`src/rtl/jtag_trace_engine.sv`:
```
// PC-sample trace engine: optional table lookup (index out) or raw pass-through,
// consecutive-duplicate suppression, and a show-ahead FIFO drained over rts/cts.
`timescale 1ns/1ps
module jtag_trace_engine #(
  parameter int DATA_W      = 16,
  parameter int TABLE_DEPTH = 64,
  parameter int FIFO_DEPTH  = 16,
  parameter int DEDUP       = 1
) (
  input  logic              clk,
  input  logic              reset,
  input  logic [1:0]        mode,
  input  logic              load_valid,
  input  logic [DATA_W-1:0] load_data,
  input  logic              sample_valid,
  input  logic [DATA_W-1:0] sample_data,
  output logic              sample_ready,
  output logic [DATA_W-1:0] data_out,
  output logic              rts,
  input  logic              cts,
  output logic              overflow,
  output logic              load_overflow,
  output logic [15:0]       miss_count
);

  localparam int ADDR_W = $clog2(TABLE_DEPTH);
  localparam int FPTR_W = $clog2(FIFO_DEPTH);
  localparam logic [ADDR_W:0] TBL_FULL = (ADDR_W+1)'(TABLE_DEPTH);
  localparam logic [ADDR_W:0] CNT_ONE  = (ADDR_W+1)'(1);
  localparam logic [FPTR_W:0] PTR_ONE  = (FPTR_W+1)'(1);
  localparam logic [FPTR_W:0] PTR_MSB  = {1'b1, {FPTR_W{1'b0}}};

  typedef enum logic [1:0] {
    ST_IDLE   = 2'd0,
    ST_SEARCH = 2'd1,
    ST_EMIT   = 2'd2
  } state_e;

  state_e              state_q, state_d;
  logic [1:0]          mode_q;
  logic [ADDR_W:0]     tbl_cnt_q;
  logic [ADDR_W-1:0]   idx_q, idx_d;
  logic [DATA_W-1:0]   cand_q, cand_d;
  logic [DATA_W-1:0]   res_q, res_d;
  logic [DATA_W-1:0]   hist_q, hist_d;
  logic                hist_valid_q, hist_valid_d;
  logic [15:0]         miss_q, miss_d;
  logic                ovf_q, ovf_d;
  logic                lovf_q, lovf_d;
  logic [FPTR_W:0]     wr_ptr_q, wr_ptr_d;
  logic [FPTR_W:0]     rd_ptr_q, rd_ptr_d;
  logic [DATA_W-1:0]   dout_q, dout_d;

  logic [DATA_W-1:0]   tbl_mem  [TABLE_DEPTH];
  logic [DATA_W-1:0]   fifo_mem [FIFO_DEPTH];

  logic                tbl_full_s, tbl_we_s, sample_ready_s;
  logic                miss_inc_s, emit_s, dup_s, push_s, push_ok_s, pop_s;
  logic                full_s, empty_s;
  logic [FPTR_W:0]     count_s;
  logic [FPTR_W:0]     rd_next_s;

  assign tbl_full_s     = (tbl_cnt_q == TBL_FULL);
  assign tbl_we_s       = (mode_q == 2'd1) && load_valid && !tbl_full_s;
  assign sample_ready_s = (state_q == ST_IDLE) && mode_q[1];

  assign empty_s   = (wr_ptr_q == rd_ptr_q);
  assign full_s    = ((wr_ptr_q ^ rd_ptr_q) == PTR_MSB);
  assign count_s   = wr_ptr_q - rd_ptr_q;
  assign rd_next_s = rd_ptr_q + PTR_ONE;
  assign pop_s     = !empty_s && cts;

  // Sample FSM: accept, linear table search, then one emit cycle.
  always_comb begin
    state_d    = state_q;
    idx_d      = idx_q;
    cand_d     = cand_q;
    res_d      = res_q;
    miss_inc_s = 1'b0;
    emit_s     = 1'b0;
    case (state_q)
      ST_IDLE: begin
        if (sample_valid && sample_ready_s) begin
          cand_d = sample_data;
          if (mode_q == 2'd3) begin
            res_d   = sample_data;
            state_d = ST_EMIT;
          end else if (tbl_cnt_q == {(ADDR_W+1){1'b0}}) begin
            miss_inc_s = 1'b1;
          end else begin
            idx_d   = {ADDR_W{1'b0}};
            state_d = ST_SEARCH;
          end
        end else begin
          state_d = ST_IDLE;
        end
      end
      ST_SEARCH: begin
        if (tbl_mem[idx_q] == cand_q) begin
          res_d   = {{(DATA_W-ADDR_W){1'b0}}, idx_q};
          state_d = ST_EMIT;
        end else if ({1'b0, idx_q} == (tbl_cnt_q - CNT_ONE)) begin
          miss_inc_s = 1'b1;
          state_d    = ST_IDLE;
        end else begin
          idx_d = idx_q + {{(ADDR_W-1){1'b0}}, 1'b1};
        end
      end
      ST_EMIT: begin
        emit_s  = 1'b1;
        state_d = ST_IDLE;
      end
      default: begin
        state_d = ST_IDLE;
      end
    endcase
  end

  // Dedup, FIFO pointer update, sticky flags and show-ahead head register.
  always_comb begin
    dup_s        = (DEDUP != 0) && hist_valid_q && (res_q == hist_q);
    push_s       = emit_s && !dup_s;
    push_ok_s    = push_s && (!full_s || pop_s);
    hist_d       = hist_q;
    hist_valid_d = hist_valid_q;
    wr_ptr_d     = wr_ptr_q;
    rd_ptr_d     = rd_ptr_q;
    dout_d       = dout_q;
    ovf_d        = ovf_q | (push_s && full_s && !pop_s);
    lovf_d       = lovf_q | ((mode_q == 2'd1) && load_valid && tbl_full_s);
    if (push_s) begin
      hist_d       = res_q;
      hist_valid_d = 1'b1;
    end else begin
      hist_d = hist_q;
    end
    if (push_ok_s) begin
      wr_ptr_d = wr_ptr_q + PTR_ONE;
    end else begin
      wr_ptr_d = wr_ptr_q;
    end
    // The head register must track the entry that becomes the head on this edge.
    if (pop_s) begin
      rd_ptr_d = rd_next_s;
      if (count_s > PTR_ONE) begin
        dout_d = fifo_mem[rd_next_s[FPTR_W-1:0]];
      end else if (push_ok_s) begin
        dout_d = res_q;
      end else begin
        dout_d = dout_q;
      end
    end else if (empty_s && push_ok_s) begin
      dout_d = res_q;
    end else begin
      dout_d = dout_q;
    end
    if (miss_inc_s && (miss_q != 16'hFFFF)) begin
      miss_d = miss_q + 16'd1;
    end else begin
      miss_d = miss_q;
    end
  end

  // Main state registers; reset discards any in-flight sample.
  always_ff @(posedge clk) begin
    if (reset) begin
      mode_q       <= mode;
      state_q      <= ST_IDLE;
      idx_q        <= {ADDR_W{1'b0}};
      cand_q       <= {DATA_W{1'b0}};
      res_q        <= {DATA_W{1'b0}};
      hist_q       <= {DATA_W{1'b0}};
      hist_valid_q <= 1'b0;
      miss_q       <= 16'd0;
      ovf_q        <= 1'b0;
      lovf_q       <= 1'b0;
      wr_ptr_q     <= {(FPTR_W+1){1'b0}};
      rd_ptr_q     <= {(FPTR_W+1){1'b0}};
      dout_q       <= {DATA_W{1'b0}};
    end else begin
      state_q      <= state_d;
      idx_q        <= idx_d;
      cand_q       <= cand_d;
      res_q        <= res_d;
      hist_q       <= hist_d;
      hist_valid_q <= hist_valid_d;
      miss_q       <= miss_d;
      ovf_q        <= ovf_d;
      lovf_q       <= lovf_d;
      wr_ptr_q     <= wr_ptr_d;
      rd_ptr_q     <= rd_ptr_d;
      dout_q       <= dout_d;
    end
  end

  // Table fill pointer survives resets unless reset is taken in program mode.
  always_ff @(posedge clk) begin
    if (reset) begin
      if (mode == 2'd1) begin
        tbl_cnt_q <= {(ADDR_W+1){1'b0}};
      end else begin
        tbl_cnt_q <= tbl_cnt_q;
      end
    end else if (tbl_we_s) begin
      tbl_cnt_q <= tbl_cnt_q + CNT_ONE;
    end else begin
      tbl_cnt_q <= tbl_cnt_q;
    end
  end

  // Storage arrays (no reset on contents).
  always_ff @(posedge clk) begin
    if (!reset && tbl_we_s) begin
      tbl_mem[tbl_cnt_q[ADDR_W-1:0]] <= load_data;
    end
    if (!reset && push_ok_s) begin
      fifo_mem[wr_ptr_q[FPTR_W-1:0]] <= res_q;
    end
  end

  assign sample_ready  = sample_ready_s;
  assign data_out      = dout_q;
  assign rts           = !empty_s;
  assign overflow      = ovf_q;
  assign load_overflow = lovf_q;
  assign miss_count    = miss_q;

endmodule

```
`config.mk`:
```
export PLATFORM = asap7
export DESIGN_NAME = jtag_trace_engine
export DESIGN_NICKNAME = d
export VERILOG_FILES = /design/src/rtl/jtag_trace_engine.sv
export SDC_FILE = /design/constraint.sdc
export NUM_CORES = 1
export LEC_CHECK = 0
export BUFFER_PORTS_ARGS = -buffer_cell BUFx3_ASAP7_75t_R
export CELL_PAD_IN_SITES_DETAIL_PLACEMENT = 1
export CELL_PAD_IN_SITES_GLOBAL_PLACEMENT = 1
export CORE_ASPECT_RATIO = 2
export CORE_MARGIN = 2.5
export CORE_UTILIZATION = 30
export CORNER = WC
export CTS_BUF_LIST = BUFx16f_ASAP7_75t_R
export DETAILED_ROUTE_END_ITERATION = 12
export GPL_ROUTABILITY_DRIVEN = 0
export GPL_TIMING_DRIVEN = 0
export PLACE_DENSITY = 0.64
export REMOVE_ABC_BUFFERS = 1
export SLEW_MARGIN = 20
export SYNTH_ARGS = -nofsm -noshare
export SYNTH_HDL_FRONTEND = slang
export SYNTH_SLANG_ARGS = --single-unit
```
`constraint.sdc`:
```
# times in ps, capacitances in fF
create_clock -name clk -period 1980 [get_ports clk]
set_clock_uncertainty 5 [all_clocks]
set_input_delay 198 -clock clk [delete_from_list [all_inputs] [get_ports clk]]
set_output_delay 198 -clock clk [all_outputs]
set_load 2 [all_outputs]
```
==> Word level (Yosys, flattened, before mapping) <==
Memory sizes are Yosys's and may differ from the RTL's. A register that Yosys moved wholly into a read port is not among the register bits.
Cells that the tools add are included.
{ "word_totals": {"ff_bits": 110, "mem_bits_rw": 1280, "output_inout_bits": 36, "mem_count": 2} }
{ "op_classes": {"n_addsub": 7, "order_cmp": 1, "n_eq_ne": 23, "n_mux": 36, "bitwise": 3, "reduce_logical": 33} }
{ "memory_table": {"columns": ["name", "depth", "width", "rd", "rd_ports_with_merged_regs", "write_ports", "line", "source"], "rows": [
  ["tbl_mem", 64, 16, 1, 1, 1, "54", "logic [DATA_W-1:0] tbl_mem [TABLE_DEPTH];"],
  ["fifo_mem", 16, 16, 1, 0, 1, "55", "logic [DATA_W-1:0] fifo_mem [FIFO_DEPTH];"]
]} }
{ "ops": {"columns": ["op", "n"], "rows": [
  ["$mux W16", 7],
  ["$mux W6", 7],
  ["$eq A16 B16 Y1", 2],
  ["$pmux W16 S2", 1],
  ["$mux W7", 3],
  ["$add A16 B1 Y16 const B", 1],
  ["$ne A16 B16 Y1 const B", 1],
  ["$logic_and A1 B1 Y1", 15],
  ["$pmux W6 S2", 1],
  ["$add A5 B1 Y5 const B", 2],
  ["$mux W1", 10],
  ["$mux W2", 5],
  ["$ne A2 B2 Y1 const B", 5],
  ["$reduce_and A2 Y1", 4],
  ["$add A7 B1 Y7 const B", 1],
  ["$eq A6 B7 Y1", 1],
  ["$eq A7 B7 Y1 const B", 1],
  ["$logic_not A7 Y1", 1],
  ["$sub A7 B1 Y7 const B", 1],
  ["$add A6 B1 Y6 const B", 1],
  ["$eq A2 B1 Y1 const B", 3],
  ["$logic_not A1 Y1", 6],
  ["$ne A2 B1 Y1 const B", 3],
  ["$reduce_and A6 Y1", 1],
  ["16 further kinds", 20]
]} }

==> Longest topological paths before layout <==
{ "depth": {"depth_word": 8, "ltp_mapped": 18, "depth_no_buf": 13} }

==> Worst setup path before layout <==
Ideal clock, no wire load.
{ "synth_timing": {"path_kind": "reg2reg", "from": "register (tool-made name)", "to": "register miss_q[4] (netlist: miss_count[4])", "arrival_time_ps": 786.8, "t_required_ps": 1945.8, "setup_slack_ps": 1159.1, "stages_incl_launch_ff": 16, "path_buffers": 4, "period_less_slack_ps": 820.9, "path_cell_list": "DFFHQNx1 -> BUFx6f -> BUFx6f -> BUFx2 -> OA211x2 -> OR3x1 -> OA211x2 -> OA22x2 -> AO21x1 -> XOR2x2 -> AND5x1 -> AND4x2 -> AOI221x1 -> BUFx4f -> NAND2x1 -> AND3x2"} }
{ "synth_rtl": {"columns": ["item", "line", "source"], "rows": [
  ["end signal: assignment", "187", "miss_q <= miss_d;"],
  ["end: declaration", "47", "logic [15:0] miss_q, miss_d;"]
]} }

==> summary.md <==
| Metric | Value |
|---|---|
| Outcome | `finished clean` |
| Area grow syn2layout | `8.48%` |
| Routed length on M2 | `between 8 and 9 mm` |
| Starting Density | `0.302` |
| Vias | `63980` |
| Stages on the worst setup path | `26` |
| M4 WL | `between 1 and 1.5 mm` |
| FF+latch count, synth | `about 1400` |
| Die area | `roughly 3800 sq um` |
| Antenna Nets Post-Route | `0` |
| Hold crit path type | `register to register` |
| # DRC | `0` |
| Slew headroom | `0.0725` |
| # clock sinks | `about 1400` |
| Via density | `approximately 8` |
| Post-route minimum period | `roughly 1800 ps` |
| Post-Syn Area | `about 940 sq um` |
| Total power | `roughly 0.0014 W` |
| CTS tree | `done` |
| WP data arrival | `~1900 ps` |
| Clk Latency, worst-skew pair | `140 ps` |
| Sw Ratio | `0.262` |
| Yosys cell types | `50` |
| Leak pwr | `about 15000 nW` |
| I/O pin count | `75` |
| Clock Path Buffers | `3` |
| Worst R2R End | `miss_count[5]$_SDFFE_PP0P_` |
| Hold_sp | `fifo_mem[13][3]$_DFFE_PP_` |
| Cell taking the most area after synthesis | `DFFHQNx1` |
| # H-tree levels | `3` |
| Worst setup SP type | `register` |
| # nets final | `7236` |
| Post-route cell area | `about 1000 sq um` |
| Critical path's slowest cell | `DFFHQNx3` |
| ANT cells | `0` |
| Comb pwr share | `0.185` |
| Filler cells | `roughly 16000` |
| Core footprint | `3120 sq um` |
| Clock network power share | `0.313` |
| Routed len/inst | `between 3 and 4 microns` |
| Post-synthesis adder-cell area fraction | `0.000775` |
| Hold Slack | `just over 70 ps` |
| HPWL after detailed placement | `between 15 and 20 mm` |
| Compound-Gate Fraction of Synth Area | `0.247` |
| Largest net degree at the start of global routing | `86` |
| XOR/XNOR Fraction of Synth Area | `0.00889` |
| Final core occ | `0.328` |
| Critical path's top delay family | `buffers and inverters` |
| Reg2reg setup slack | `172 ps` |
| CTS buffer count | `70` |
| Top Metal Used | `M5` |
| CTS resizes | `0` |
| Final Max Tran Viols | `0` |
| GRT Util Overall | `0.0803` |
| Pre-antenna DRT Iters | `4` |
| Die H | `around 84 microns` |
| Site row count | `292` |
| Final setup violation count | `0` |
| Max frequency | `~550 MHz` |
| WP buf/inv | `15` |
| Fraction of registers with async set/reset | `0` |
| Peak supply drop | `around 0.86 mV` |
| Sequential power share | `0.502` |
| Final hold vios | `0` |
| Final WL | `between 20 and 30 mm` |
| CTS clock-pin slew for the worst setup and hold paths | `about 43 ps` |
| GR Overflow Total | `0` |
| First-pass GRT wire length | `roughly 37 mm` |
| Max Cap Viol | `0` |
| Post-synthesis simple-gate area fraction | `0.230` |
| Post-CTS Setup Inserts | `0` |
| FF-to-FF path depth | `26` |
| Crit path capture | `miss_count[5]$_SDFFE_PP0P_` |
| Pwr Density | `approximately 1400 nW/um^2` |
| Seq/Total Area, Yosys | `0.432` |
| Root Buffer | `BUFx16f` |
| Crit path largest cell delay | `155 ps` |
| Initial DRC Count | `between 1000 and 1500` |
| Largest family of logic cells by synthesized area | `compound AO/OA/AOI/OAI gates` |
| Hold Buf Count CTS | `0` |
| RSZ-0062 raised after global routing | `false` |
| Req. time, crit path | `about 2100 ps` |
| Setup_tns | `0 ps` |
| Chip Width | `~45 microns` |
| Synth Warn # | `1` |
| Crit-path max FO | `85` |
| Port Buf Inserts | `74` |
| P_int | `0.00105 W` |
| Endpoint type of the worst setup path | `register` |
| Synth area leaders | `DFFHQNx1, NAND2x1, AO21x1, NOR2x1, OA211x2` |
| Least-Margin Pin Slew | `approximately 300 ps` |
| Crit share post-route | `0.913` |
| Proportion of layout cells with a drive suffix above 1 | `0.270` |
| Vias in the first global route | `around 60000` |
| Synth top area share | `0.432` |
| Main synth FF type | `DFFHQNx1` |
| Net Switching | `between 0.0003 and 0.0004 W` |
| WL M3 | `15.0 mm` |
| Post-Syn Instances | `approximately 7300` |
| Crit path kind | `register to register` |
| Cell Area, Placed | `990 sq um` |
| Syn Area/Cell | `between 0.1 and 0.15 sq um` |
## sequential cells by signal (all words and copies together) (netlist names), 5 cells and up, named ones only
register	count
cand_q	16
data_out	16
fifo_mem	256
hist_q	16
idx_q	6
miss_count	16
rd_ptr_q	5
res_q	16
tbl_cnt_q	7
tbl_mem	1024
wr_ptr_q	5
## power groups by stage
| stage | Sequential, W | Combinational, W | Clock [W] |
|---|---|---|---|
| 3_5_place_dp | 0.000745 | 0.000267 | 0 |
| 6_report | 0.000722 | 0.000266 | 0.000450 |
| 3_3_place_gp | 0.000753 | 0.000251 | 0 |
| 5_1_grt | 0.000723 | 0.000276 | 0.000472 |
| 4_1_cts | 0.000722 | 0.000267 | 0.000455 |
| 2_1_floorplan | 0.000747 | 0.000185 | 0 |
## stage by stage
| stage | setup slack (ps) | cells |
|---|---|---|
| 2_1_floorplan | -3500 | 6565 |
| 3_3_place_gp | -5983 | 7370 |
| 3_5_place_dp | 352 | 7843 |
| 4_1_cts | 326 | 7967 |
| 5_1_grt | 136 | 7979 |
| 6_report | 172 | 7979 |
## Yosys cell counts (all sizes together), types with 78 or more instances
cell	n
OA211	447
AO21	983
DFFHQN	1396
OR4	78
NAND2	1036
OA21	438
INV	445
AND3	94
AND2	111
OR3	82
BUF	727
NOR2	920
## logic make-up after synthesis
logic type	after synthesis
xor gates and xnor gates	52
adders and majority gates	5
and+or+nand+nor	2444
buffers and inverters	1172
AOI/OAI and AO/OA	2223
DFF	1396
## worst min path at each step
stage                                endpoint  slack (ps)  cells past startpoint
floorplan            fifo_mem[8][1]$_DFFE_PP_          69                      1
global placement     fifo_mem[8][3]$_DFFE_PP_          71                      1
detailed placement  fifo_mem[13][3]$_DFFE_PP_          72                      1
CTS                    res_q[15]$_SDFFE_PP0P_          61                      2
global route         fifo_mem[2][3]$_DFFE_PP_          75                      1
finish              fifo_mem[13][3]$_DFFE_PP_          72                      1
## placed cells by master, fill, tap and decap left out, types with 78 or more instances in the layout
cell	n
AND2x2	110
AND3x1	91
AO21x1	983
BUFx16f	102
BUFx3	88
BUFx4f	223
BUFx6f	84
DFFHQNx1	1383
INVx1	442
NAND2x1	1036
NOR2x1	919
OA211x2	447
OA21x2	438
OR3x1	82
OR4x1	78
## routing by layer
| layer | global-route usage | vias up |
|---|---|---|
| M7 | 0 | - |
| M6 | 0 | 0 |
| M5 | 0.0178 | 0 |
| M4 | 0.00943 | 267 |
| M3 | 0.200 | 2268 |
| M2 | 0.153 | 37235 |
| M1 | - | 24210 |
## area by class of cell
cell class,count,area (sq um),area share
Inverter,445,20.2,0.0198
Multi-Input combinational cell,4724,458,0.448
Timing Repair Buffer,559,85.9,0.0841
Sequential cell,1396,407,0.399
Tap cell,731,21.3,0.0209
Clock buffer,77,24.7,0.0242
Clock inverter,47,3.66,0.00358
(Power assumes the default switching activity.)
